[src/rtl/tensor_serializer.sv]
// ============================================================================
// Module   : tensor_serializer
// Brief    : Snapshots a channel x frame tensor on a done tick and streams it
//            out one sample per transfer over valid/ready, channel-major.
// Revision : 1.0
// ============================================================================
`default_nettype none

module tensor_serializer #(
  parameter  int NUM_CHANNELS       = 2,
  parameter  int FRAMES_PER_CHANNEL = 4,
  parameter  int DATA_WIDTH         = 16,
  localparam int CW = (NUM_CHANNELS > 1) ? $clog2(NUM_CHANNELS) : 1,
  localparam int FW = (FRAMES_PER_CHANNEL > 1) ? $clog2(FRAMES_PER_CHANNEL) : 1
) (
  input  logic                         clk,
  input  logic                         rst_n,
  input  logic                         i_done_tick,
  input  logic signed [DATA_WIDTH-1:0] i_data [0:NUM_CHANNELS-1][0:FRAMES_PER_CHANNEL-1],
  output logic                         o_valid,
  input  logic                         i_ready,
  output logic signed [DATA_WIDTH-1:0] o_data,
  output logic [CW-1:0]                o_ch_idx,
  output logic [FW-1:0]                o_fr_idx,
  output logic                         o_last,
  output logic                         o_busy,
  output logic                         o_block_done_tick,
  output logic                         o_overrun_tick
);

  typedef enum logic [0:0] {
    S_IDLE   = 1'b0,
    S_STREAM = 1'b1
  } state_t;

  localparam logic [CW-1:0] c_last_ch = CW'(NUM_CHANNELS - 1);
  localparam logic [FW-1:0] c_last_fr = FW'(FRAMES_PER_CHANNEL - 1);
  localparam logic          c_single  = (NUM_CHANNELS == 1) && (FRAMES_PER_CHANNEL == 1);

  state_t                         r_state;
  state_t                         w_state_nxt;
  logic signed [DATA_WIDTH-1:0]   r_buf [0:NUM_CHANNELS-1][0:FRAMES_PER_CHANNEL-1];
  logic [CW-1:0]                  r_ch;
  logic [CW-1:0]                  w_ch_nxt;
  logic [FW-1:0]                  r_fr;
  logic [FW-1:0]                  w_fr_nxt;
  logic signed [DATA_WIDTH-1:0]   r_data;
  logic signed [DATA_WIDTH-1:0]   w_data_nxt;
  logic                           r_last;
  logic                           w_last_nxt;
  logic                           r_done;
  logic                           w_done_nxt;
  logic                           r_over;
  logic                           w_over_nxt;
  logic                           w_capture;
  logic                           w_xfer;
  logic                           w_final;

  assign w_xfer  = (r_state == S_STREAM) && i_ready;
  assign w_final = (r_ch == c_last_ch) && (r_fr == c_last_fr);

  always_comb begin
    w_state_nxt = r_state;
    w_ch_nxt    = r_ch;
    w_fr_nxt    = r_fr;
    w_data_nxt  = r_data;
    w_last_nxt  = r_last;
    w_done_nxt  = 1'b0;
    w_over_nxt  = 1'b0;
    w_capture   = 1'b0;

    case (r_state)
      S_IDLE: begin
        if (i_done_tick) begin
          w_capture   = 1'b1;
          w_state_nxt = S_STREAM;
        end
      end
      S_STREAM: begin
        if (w_xfer && w_final) begin
          w_done_nxt = 1'b1;
          // A tick coinciding with the final transfer chains the next tensor.
          if (i_done_tick) begin
            w_capture = 1'b1;
          end else begin
            w_state_nxt = S_IDLE;
            w_last_nxt  = 1'b0;
          end
        end else begin
          if (w_xfer) begin
            if (r_fr == c_last_fr) begin
              w_fr_nxt = '0;
              w_ch_nxt = r_ch + 1'b1;
            end else begin
              w_fr_nxt = r_fr + 1'b1;
            end
            w_data_nxt = r_buf[w_ch_nxt][w_fr_nxt];
            w_last_nxt = (w_ch_nxt == c_last_ch) && (w_fr_nxt == c_last_fr);
          end
          w_over_nxt = i_done_tick;
        end
      end
      default: begin
        w_state_nxt = S_IDLE;
      end
    endcase

    // Capture presents sample (0,0) straight from the input array.
    if (w_capture) begin
      w_ch_nxt   = '0;
      w_fr_nxt   = '0;
      w_data_nxt = i_data[0][0];
      w_last_nxt = c_single;
    end
  end

  always_ff @(posedge clk) begin
    if (!rst_n) begin
      r_state <= S_IDLE;
      r_ch    <= '0;
      r_fr    <= '0;
      r_data  <= '0;
      r_last  <= 1'b0;
      r_done  <= 1'b0;
      r_over  <= 1'b0;
    end else begin
      r_state <= w_state_nxt;
      r_ch    <= w_ch_nxt;
      r_fr    <= w_fr_nxt;
      r_data  <= w_data_nxt;
      r_last  <= w_last_nxt;
      r_done  <= w_done_nxt;
      r_over  <= w_over_nxt;
    end
  end

  always_ff @(posedge clk) begin
    if (w_capture) begin
      r_buf <= i_data;
    end
  end

  assign o_valid           = (r_state == S_STREAM);
  assign o_busy            = (r_state == S_STREAM);
  assign o_data            = r_data;
  assign o_ch_idx          = r_ch;
  assign o_fr_idx          = r_fr;
  assign o_last            = r_last;
  assign o_block_done_tick = r_done;
  assign o_overrun_tick    = r_over;

endmodule

`default_nettype wire

[config.mk]
export PLATFORM = asap7
export DESIGN_NAME = tensor_serializer
export DESIGN_NICKNAME = d
export VERILOG_FILES = /design/src/rtl/tensor_serializer.sv
export SDC_FILE = /design/constraint.sdc
export NUM_CORES = 1
export LEC_CHECK = 0
export ABC_AREA = 0
export BUFFER_PORTS_ARGS = -buffer_cell BUFx2_ASAP7_75t_R
export CAP_MARGIN = 20
export CORE_ASPECT_RATIO = 1.1
export CORE_MARGIN = 1
export CORE_UTILIZATION = 40
export CORNER = TC
export CTS_BUF_LIST = BUFx8_ASAP7_75t_R
export DETAILED_ROUTE_END_ITERATION = 12
export SLEW_MARGIN = 20
export SYNTH_ARGS = -nofsm -noshare
export SYNTH_HDL_FRONTEND = slang
export SYNTH_SLANG_ARGS = --single-unit
[constraint.sdc]
# times in ps, capacitances in fF
create_clock -name clk -period 360 [get_ports clk]
set_input_delay 54 -clock clk [delete_from_list [all_inputs] [get_ports clk]]
set_output_delay 54 -clock clk [all_outputs]
set_load 2 [all_outputs]
Yosys cells after proc, flatten, opt, wreduce, memory -nomap -nowiden
Cells that the tools add are included.
Widths: inputs -> output; s select.

storage, ports and cells
  flip-flop bits (word level) = 151
  bits of input ports = 132
  logic and storage cells = 68

operators by class
  add/subtract/negate cells = 2
  order comparisons = 2
  equal/unequal tests = 4
  muxes and demuxes = 27
  bitwise logic cells = 5
  reduce and logical (&&, ||, !) cells = 13

operator list
  kind                 count
  $mux 64              3
  $mux 16              6
  $bmux 16 s2          1
  $mux 1               11
  $reduce_and 3->1     3
  $mux 2               4
  $reduce_bool 2->1    3
  $eq 2x2->1 const B   2
  $logic_and 1x1->1    4
  $ne 2x2->1 const B   2
  $pmux 1 s2           2
  $ge 3x3->1 const B   1
  $not 1->1            3
  $not 2->3            1
  $reduce_or 3->1      1
  $add 2x1->2 const B  1
  $ge 2x2->1 const B   1
  $not 1->2            1
  $reduce_and 2->1     1
  $reduce_or 2->1      1
  $add 1x1->1 const B  1

Logic depth before layout (Yosys ltp)
Gate-level depths: netlist of the first run.

  depth after elaboration = 16
  mapped depth = 8
  gate-level depth less buffers = 5

Worst setup path after synthesis of the first run
OpenSTA, ideal clock, no wires.

  kind = flip-flop to flip-flop
  start point = reg r_fr[1] (netlist: o_fr_idx[1])
  end point = reg r_buf[118] in the netlist's numbering
  library setup time = 18.0 ps
  arrival time = 230.6 ps
  required time = 342.0 ps
  slack = 111.4 ps
  stages on the path, launching flop included = 8
  buffers on the path = 3
  clock period less this slack = 248.6 ps
  cells stage by stage = DFFHQNx1 BUFx6f NOR3x2 AO21x2 AND2x4 BUFx3 BUFx2 OA21x2

between the ends
  word-level cells in the longest chain between the ends = 5

ends and longest elaborated chain
  element                   RTL line  RTL
  start: declaration        45        logic [FW-1:0] r_fr;
  start signal: assignment  129       r_fr <= w_fr_nxt;
  $eq 2x2->1                60        assign w_final = (r_ch == c_last_ch) && (r_fr == c_last_fr);
  $logic_and 1x1->1         60
  $logic_and 1x1->1         80        if (w_xfer && w_final) begin
  $mux 1                    80
  $pmux 1 s2                72        case (r_state)
  end signal: assignment    139       r_buf <= i_data;
  end: declaration          42        logic signed [DATA_WIDTH-1:0] r_buf [0:NUM_CHANNELS-1][0:FRAMES_PER_CHANNEL-1];

No other way between the ends.
A chain may end at the register's enable or synchronous reset.

Final worst setup path of the first run
  start point = reg r_ch (netlist: o_ch_idx)
  end point = reg r_data[4] (netlist: o_data[4])

between the ends
  word-level cells in the longest chain between the ends = 16
  elaborated cells between the ends (all ways) = 24

ends and longest elaborated chain
  element                                     RTL line  RTL
  start: declaration                          43        logic [CW-1:0] r_ch;
  start signal: assignment                    128       r_ch <= w_ch_nxt;
  $add 1x1->1                                 93        w_ch_nxt = r_ch + 1'b1;
  $mux 1                                      91        if (r_fr == c_last_fr) begin
  $mux 1                                      90        if (w_xfer) begin
  $mux 1                                      80
  $mux 1                                      72
  $not 1->2 (implied by the code)             97        w_data_nxt = r_buf[w_ch_nxt][w_fr_nxt];
  $mux 64 (implied by the code) (3 in a row)  97
  $bmux 16 s2                                 97
  $mux 16 (implied by the code) (2 in a row)  97
  $mux 16                                     90
  $mux 16                                     80
  $mux 16                                     72
  $mux 16                                     109       if (w_capture) begin
  end signal: assignment                      130       r_data <= w_data_nxt;
  end: declaration                            47        logic signed [DATA_WIDTH-1:0] r_data;

Several ways; a longest one is shown, not always the timed one. The select of a mux whose other input is x is not followed.

==> results of run 1 <==
final timing paths:
kind         slack [ps]   endpoint
max                  39  o_data[4]
min                  10  r_buf[96]
max reg2reg          39  o_data[4]
min reg2reg          65  o_data[3]
metrics by stage:
step | setup slack, ps | std cells
final | 39.27 | 989
after floorplan | 111.4 | 730
after global placement | 71.10 | 958
after global routing | 35.37 | 989
after detailed placement | 69.23 | 958
after CTS | 60.64 | 989
where the power goes:
| group | total [mW] | internal (mW) | switching [mW] | leakage (nW) |
|---|---|---|---|---|
| clock network | 0.382 | 0.192 | 0.190 | 5.58 |
| registers | 0.632 | 0.585 | 0.0466 | 34.6 |
| logic | 0.215 | 0.116 | 0.0990 | 50.7 |
| total | 1.23 | 0.894 | 0.336 | 91.0 |
cells in the final DEF (no fill, tap or decap), types with 5 or more instances in the layout:
cell | synthesis | layout
AND3x1 | 25 | 25
AO21x1 | 116 | 116
AO32x1 | 18 | 18
AO33x2 | 15 | 15
BUFx2 | 35 | 155
BUFx3 | 6 | 7
BUFx8 | 0 | 19
DFFHQNx1 | 151 | 150
INVx1 | 58 | 58
INVx2 | 1 | 5
INVx4 | 3 | 5
NAND2x1 | 94 | 94
NOR2x1 | 94 | 94
OA211x2 | 33 | 33
OA21x2 | 19 | 19
OR3x1 | 18 | 18
OR4x1 | 16 | 16
worst max-delay path, stage by stage, from the launching register on:
cell,delay [ps]
DFFHQNx3,85
BUFx6f,44
OA211x2,64
OR4x1,38
AO32x1,30
layer usage:
| metal | wire (um) | vias to the layer above | global-route usage [%] | share of wire (%) |
|---|---|---|---|---|
| M1 | - | 2737 | - | - |
| M4 | 223 | 86 | 3.719 | 9.9 |
| M7 | 0 | - | 0 | 0 |
| M6 | 0 | 0 | 0 | 0 |
| M3 | 1045 | 413 | 17.09 | 46 |
| M2 | 888 | 3743 | 19.94 | 40 |
| M5 | 90 | 0 | 2.826 | 4.0 |
area by class of cell:
class | instances | area (um^2)
multi-input combinational | 460 | 43.59
timing repair buffer | 167 | 12.70
clock inverter | 12 | 0.9477
fill | 1227 | 123.1
inverter | 62 | 2.858
sequential | 151 | 44.06
tap | 118 | 3.441
clock buffer | 19 | 3.324
synth_stat cells:
cell type	count	share of area [%]
AO33x2	15	2.3
AO21x2	1	0.11
NAND2x1	94	8.6
OA21x2	19	2.0
AO21x1	116	11
DFFHQNx1	151	46
AND2x2	3	0.27
BUFx2	35	2.7
AO32x1	18	2.2
AO22x1	1	0.14
OAI21x1	2	0.24
BUFx3	6	0.55
OA211x2	33	4.0
INVx4	3	0.27
OR3x1	18	1.6
INVx1	58	2.6
BUFx4f	2	0.24
NOR2x1	94	8.6
AOI21x1	1	0.12
INVx2	1	0.061
AND2x4	2	0.30
NOR3x2	1	0.30
OR4x1	16	1.7
BUFx6f	14	2.1
AND3x1	25	2.3
AND4x1	1	0.11
cells by family (layout without fill, tap and decap cells):
kind of cell / Yosys count / after routing / share of synthesized area, %
buffers and inverters: 119 / 260 / 8.565
DFF: 151 / 151 / 45.95
and+or+nand+nor: 254 / 254 / 23.78
AOI/OAI and AO/OA: 206 / 206 / 21.71
state kept, by name, summed over array words and instances (netlist names):
name and cells:
o_overrun_tick 1, o_data 16, r_buf 128, o_busy 1
o_ch_idx 1, o_block_done_tick 1, o_fr_idx 2, o_last 1
==> results.py, run 1 <==
metrics = {
    "status": {
        "status": "finished clean",
    },
    "finish": {
        "area_growth_pct": 15.75,
        "diodes": 0,
        "drive_above_1_share_pct": 31.80,
        "fin_util_pct": 47.41,
        "stdcell_area_um2": 110.9,
        "nets": 991,
    },
    "worst_setup_path": {
        "reg2reg_depth": 4,
        "path_max_fanout": 78,
        "reg2reg_from": "o_ch_idx",
        "required_ps": 418,
        "critPathLaunch": "o_ch_idx",
        "cp-end-kind": "flop",
        "crit_type": "flop to flop",
        "worst_ep_arrival_time_ps": 379,
        "start_kind": "flop",
    },
    "placement": {
        "place.gp.congestion": 0.5710,
        "dpl_cell_area_um2": 106.7,
        "io_buffers": 155,
        "dp.final_hpwl_um": 1676,
    },
    "sta": {
        "fin_tns_setup_ps": 0,
        "rsz0062_at_grt": "no",
        "hold_viol": 0,
        "drv_slew": 0,
        "clock_skew_ps": 3.972,
        "worst_pin_slew_ps": 208.5,
        "setup_viol": 0,
        "fin_crit_sh_pct": 89.09,
        "timing.fmax_ghz": 3.118,
        "min_period_ps": 320.7,
        "timing.hold.ws_ps": 10.17,
        "slew_headroom_pct": 34.84,
    },
    "power": {
        "pwr_density_cell_mw_per_mm2": 11080,
        "vdd_ir_drop_max_uv": 3660,
        "p_total_mw": 1.230,
        "leakage_nw": 90.95,
    },
    "floorplanning": {
        "rows": 59,
        "die_y_um": 18.23,
        "ios": 156,
        "initial_utilization_pct": 40.96,
        "die_area_um2": 305.6,
        "dieWidth_um": 16.76,
        "core_area_um2": 234.0,
    },
    "detailed_routing": {
        "drc": 0,
        "ant_nets": 0,
        "drtIter0Drc": 230,
        "vias": 6979,
        "wirelength_um": 2248,
        "wl_per_cell_um": 2.273,
        "routed_via_density": 7.057,
        "firstDrtPassIters": 4,
    },
    "run": {
        "maxCapViolCount": 0,
    },
    "yosys": {
        "seq_area_frac_synth_pct": 45.95,
        "syn_nets": 862,
        "ys_seq_elements": 151,
        "synth_cells": 730,
        "synth.distinct_cells": 26,
        "netlist_area_um2": 95.83,
        "syn_avg_cell_area_um2": 0.1313,
        "ys_warn_count": 1,
    },
    "global_route": {
        "grt_pass1_wl_um": 3370,
        "grt_max_degree": 79,
        "grtUsageTotal_pct": 8.873,
        "grt_pass1_vias": 6526,
        "grt_overflow": 0,
    },
    "clock_network": {
        "numCtsBuffers": 17,
        "cts_tree": "done",
        "clock_sinks": 151,
        "postCtsSetupBuffers": 0,
        "h-tree-depth": 4,
        "clk-insertion-delay-late_ps": 63,
        "cts_buffer_depth": 2,
        "hold_buffers": 0,
        "post_cts_resized": 0,
        "clk_pin_slew_worst_paths_ps": 18,
        "cts-root-buf": "BUFx8",
    },
    "min_path": {
        "holdCritPathClass": "primary input to flop",
        "min_path_cells": 2,
        "hp-start": "i_data[96]",
    },
}
Note: power is estimated with default switching activity, not from simulation.
==> inputs of run 2 (changes only) <==
- CORE_UTILIZATION: 40 -> 55
- PLACE_DENSITY: unset -> 0.81
- REMOVE_ABC_BUFFERS: unset -> 1
==> results.py, run 2 (synthesis gave the netlist of run 1 again) <==
metrics = {
    "status": {
        "status": "finished clean",
    },
    "sta": {
        "rsz0062_at_grt": "no",
        "fin_crit_sh_pct": 84.79,
        "slew_headroom_pct": 50.17,
        "worst_pin_slew_ps": 159.5,
        "clock_skew_ps": 4.569,
        "hold_viol": 0,
        "setup_viol": 0,
        "fin_tns_setup_ps": 0,
        "timing.fmax_ghz": 3.276,
        "min_period_ps": 305.2,
        "drv_slew": 0,
    },
    "power": {
        "leakage_nw": 91.99,
        "clkPwrFrac_pct": 30.8,
        "swShare_pct": 27.79,
        "seqPwrFrac_pct": 51.5,
        "p_int_mw": 0.8828,
        "pwr_density_cell_mw_per_mm2": 10980,
        "pwr-share-comb_pct": 17.7,
        "p_sw_mw": 0.3397,
        "vdd_ir_drop_max_uv": 4324,
    },
    "worst_setup_path": {
        "cp-end-kind": "output pin",
        "reg2reg_from": "o_ch_idx",
        "crit_type": "flop to output pin",
        "critPathLaunch": "o_ch_idx",
        "rrSetupSlack_ps": 56,
        "worstReg2RegEnd": "o_data[12]",
        "required_ps": 306,
        "cp-endpoint": "o_ch_idx",
        "worst_ep_arrival_time_ps": 251,
        "path_max_fanout": 34,
        "start_kind": "flop",
        "reg2reg_depth": 6,
    },
    "finish": {
        "final_common_cell": "BUFx2",
        "nFillCells": 905,
        "stdcell_area_um2": 111.4,
        "drive_above_1_share_pct": 32.42,
        "nets": 998,
        "final_cell_mix": "155 x BUFx2, 150 x DFFHQNx1, 116 x AO21x1",
        "register_area_um2": 44.06,
        "diodes": 0,
        "multi_input_area_um2": 43.59,
        "largest_reg_flops": 128,
        "area_growth_pct": 16.20,
        "largest-register": "r_buf",
    },
    "clock_network": {
        "clk-insertion-delay-late_ps": 63,
        "hold_buffers": 0,
        "numCtsBuffers": 17,
        "clk_pin_slew_worst_paths_ps": 19,
        "post_cts_resized": 0,
        "clock_sinks": 151,
        "cts-root-buf": "BUFx8",
        "h-tree-depth": 4,
        "cts_tree": "done",
        "cts_buffer_depth": 2,
        "postCtsSetupBuffers": 0,
    },
    "detailed_routing": {
        "firstDrtPassIters": 5,
        "wirelength_um": 2050,
        "drtIter0Drc": 208,
        "drc": 0,
        "wl_per_cell_um": 2.094,
        "ant_nets": 0,
        "routed_via_density": 7.098,
        "vias": 6949,
    },
    "floorplanning": {
        "dieWidth_um": 14.59,
        "ios": 156,
        "core_area_um2": 169.1,
        "die_area_um2": 231.1,
        "initial_utilization_pct": 56.66,
        "rows": 50,
        "die_y_um": 15.84,
    },
    "global_route": {
        "grt_max_degree": 61,
        "grt_pass1_vias": 6701,
        "grtUsageTotal_pct": 10.84,
        "grt_pass1_wl_um": 3146,
        "grt_overflow": 0,
    },
    "min_path": {
        "holdCritPathClass": "primary input to flop",
        "hp-start": "i_data[18]",
    },
    "placement": {
        "place.gp.congestion": 0.5640,
        "io_buffers": 155,
        "dpl_cell_area_um2": 106.9,
        "dp.final_hpwl_um": 1414,
    },
    "run": {
        "maxCapViolCount": 0,
    },
}
## run 2: stage by stage
stage	setup slack, ps	util (%)	cells	hold WS, ps	power, mW
after detailed placement	62.93	63.22	947	63.79	0.8605
after global routing	48.33	65.84	979	6.286	1.254
after floorplan	-453.3	-	673	55.85	0.8011
after CTS	55.34	65.84	979	8.339	1.226
final	54.76	65.84	979	10.07	1.223
after global placement	66.94	63.22	947	63.50	0.8555
## run 2: power by group through the flow
| stage | clock network [mW] | logic (mW) | registers, mW |
|---|---|---|---|
| finish | 0.376 | 0.217 | 0.630 |
| global route | 0.394 | 0.227 | 0.632 |
| CTS | 0.379 | 0.217 | 0.630 |
| detailed placement | 0 | 0.215 | 0.645 |
| global placement | 0 | 0.211 | 0.644 |
| floorplan | 0 | 0.160 | 0.641 |
## run 2: critical path, cell delays in order (launching register included)
cell      delay, ps
DFFHQNx3         85
INVx4            57
BUFx2            40
## run 2: final cells by class
type,count,share of cell area (%)
clock buffers,17,2.671
clock inverters,15,1.322
inverters,62,2.566
multi-input cells,460,39.15
flip-flops and latches,151,39.57
well taps,100,2.618
repair buffers,174,12.11
## run 2: worst min path at each step
stage	end	slack [ps]	cells past startpoint
2_1_floorplan	o_block_done_tick	56	1
3_3_place_gp	o_data[15]	63	2
3_5_place_dp	o_data[15]	64	2
4_1_cts	r_buf[60]	8	2
5_1_grt	r_buf[18]	6	2
6_report	r_buf[18]	10	2
## run 2: routing by layer
metal | global-route usage (%) | vias to the layer above | wire [um]
M1 | - | 2752 | -
M6 | 0 | 0 | 0
M5 | 5.038 | 0 | 142
M4 | 3.191 | 126 | 207
M3 | 22.31 | 465 | 978
M2 | 22.43 | 3606 | 721
M7 | 0 | - | 0
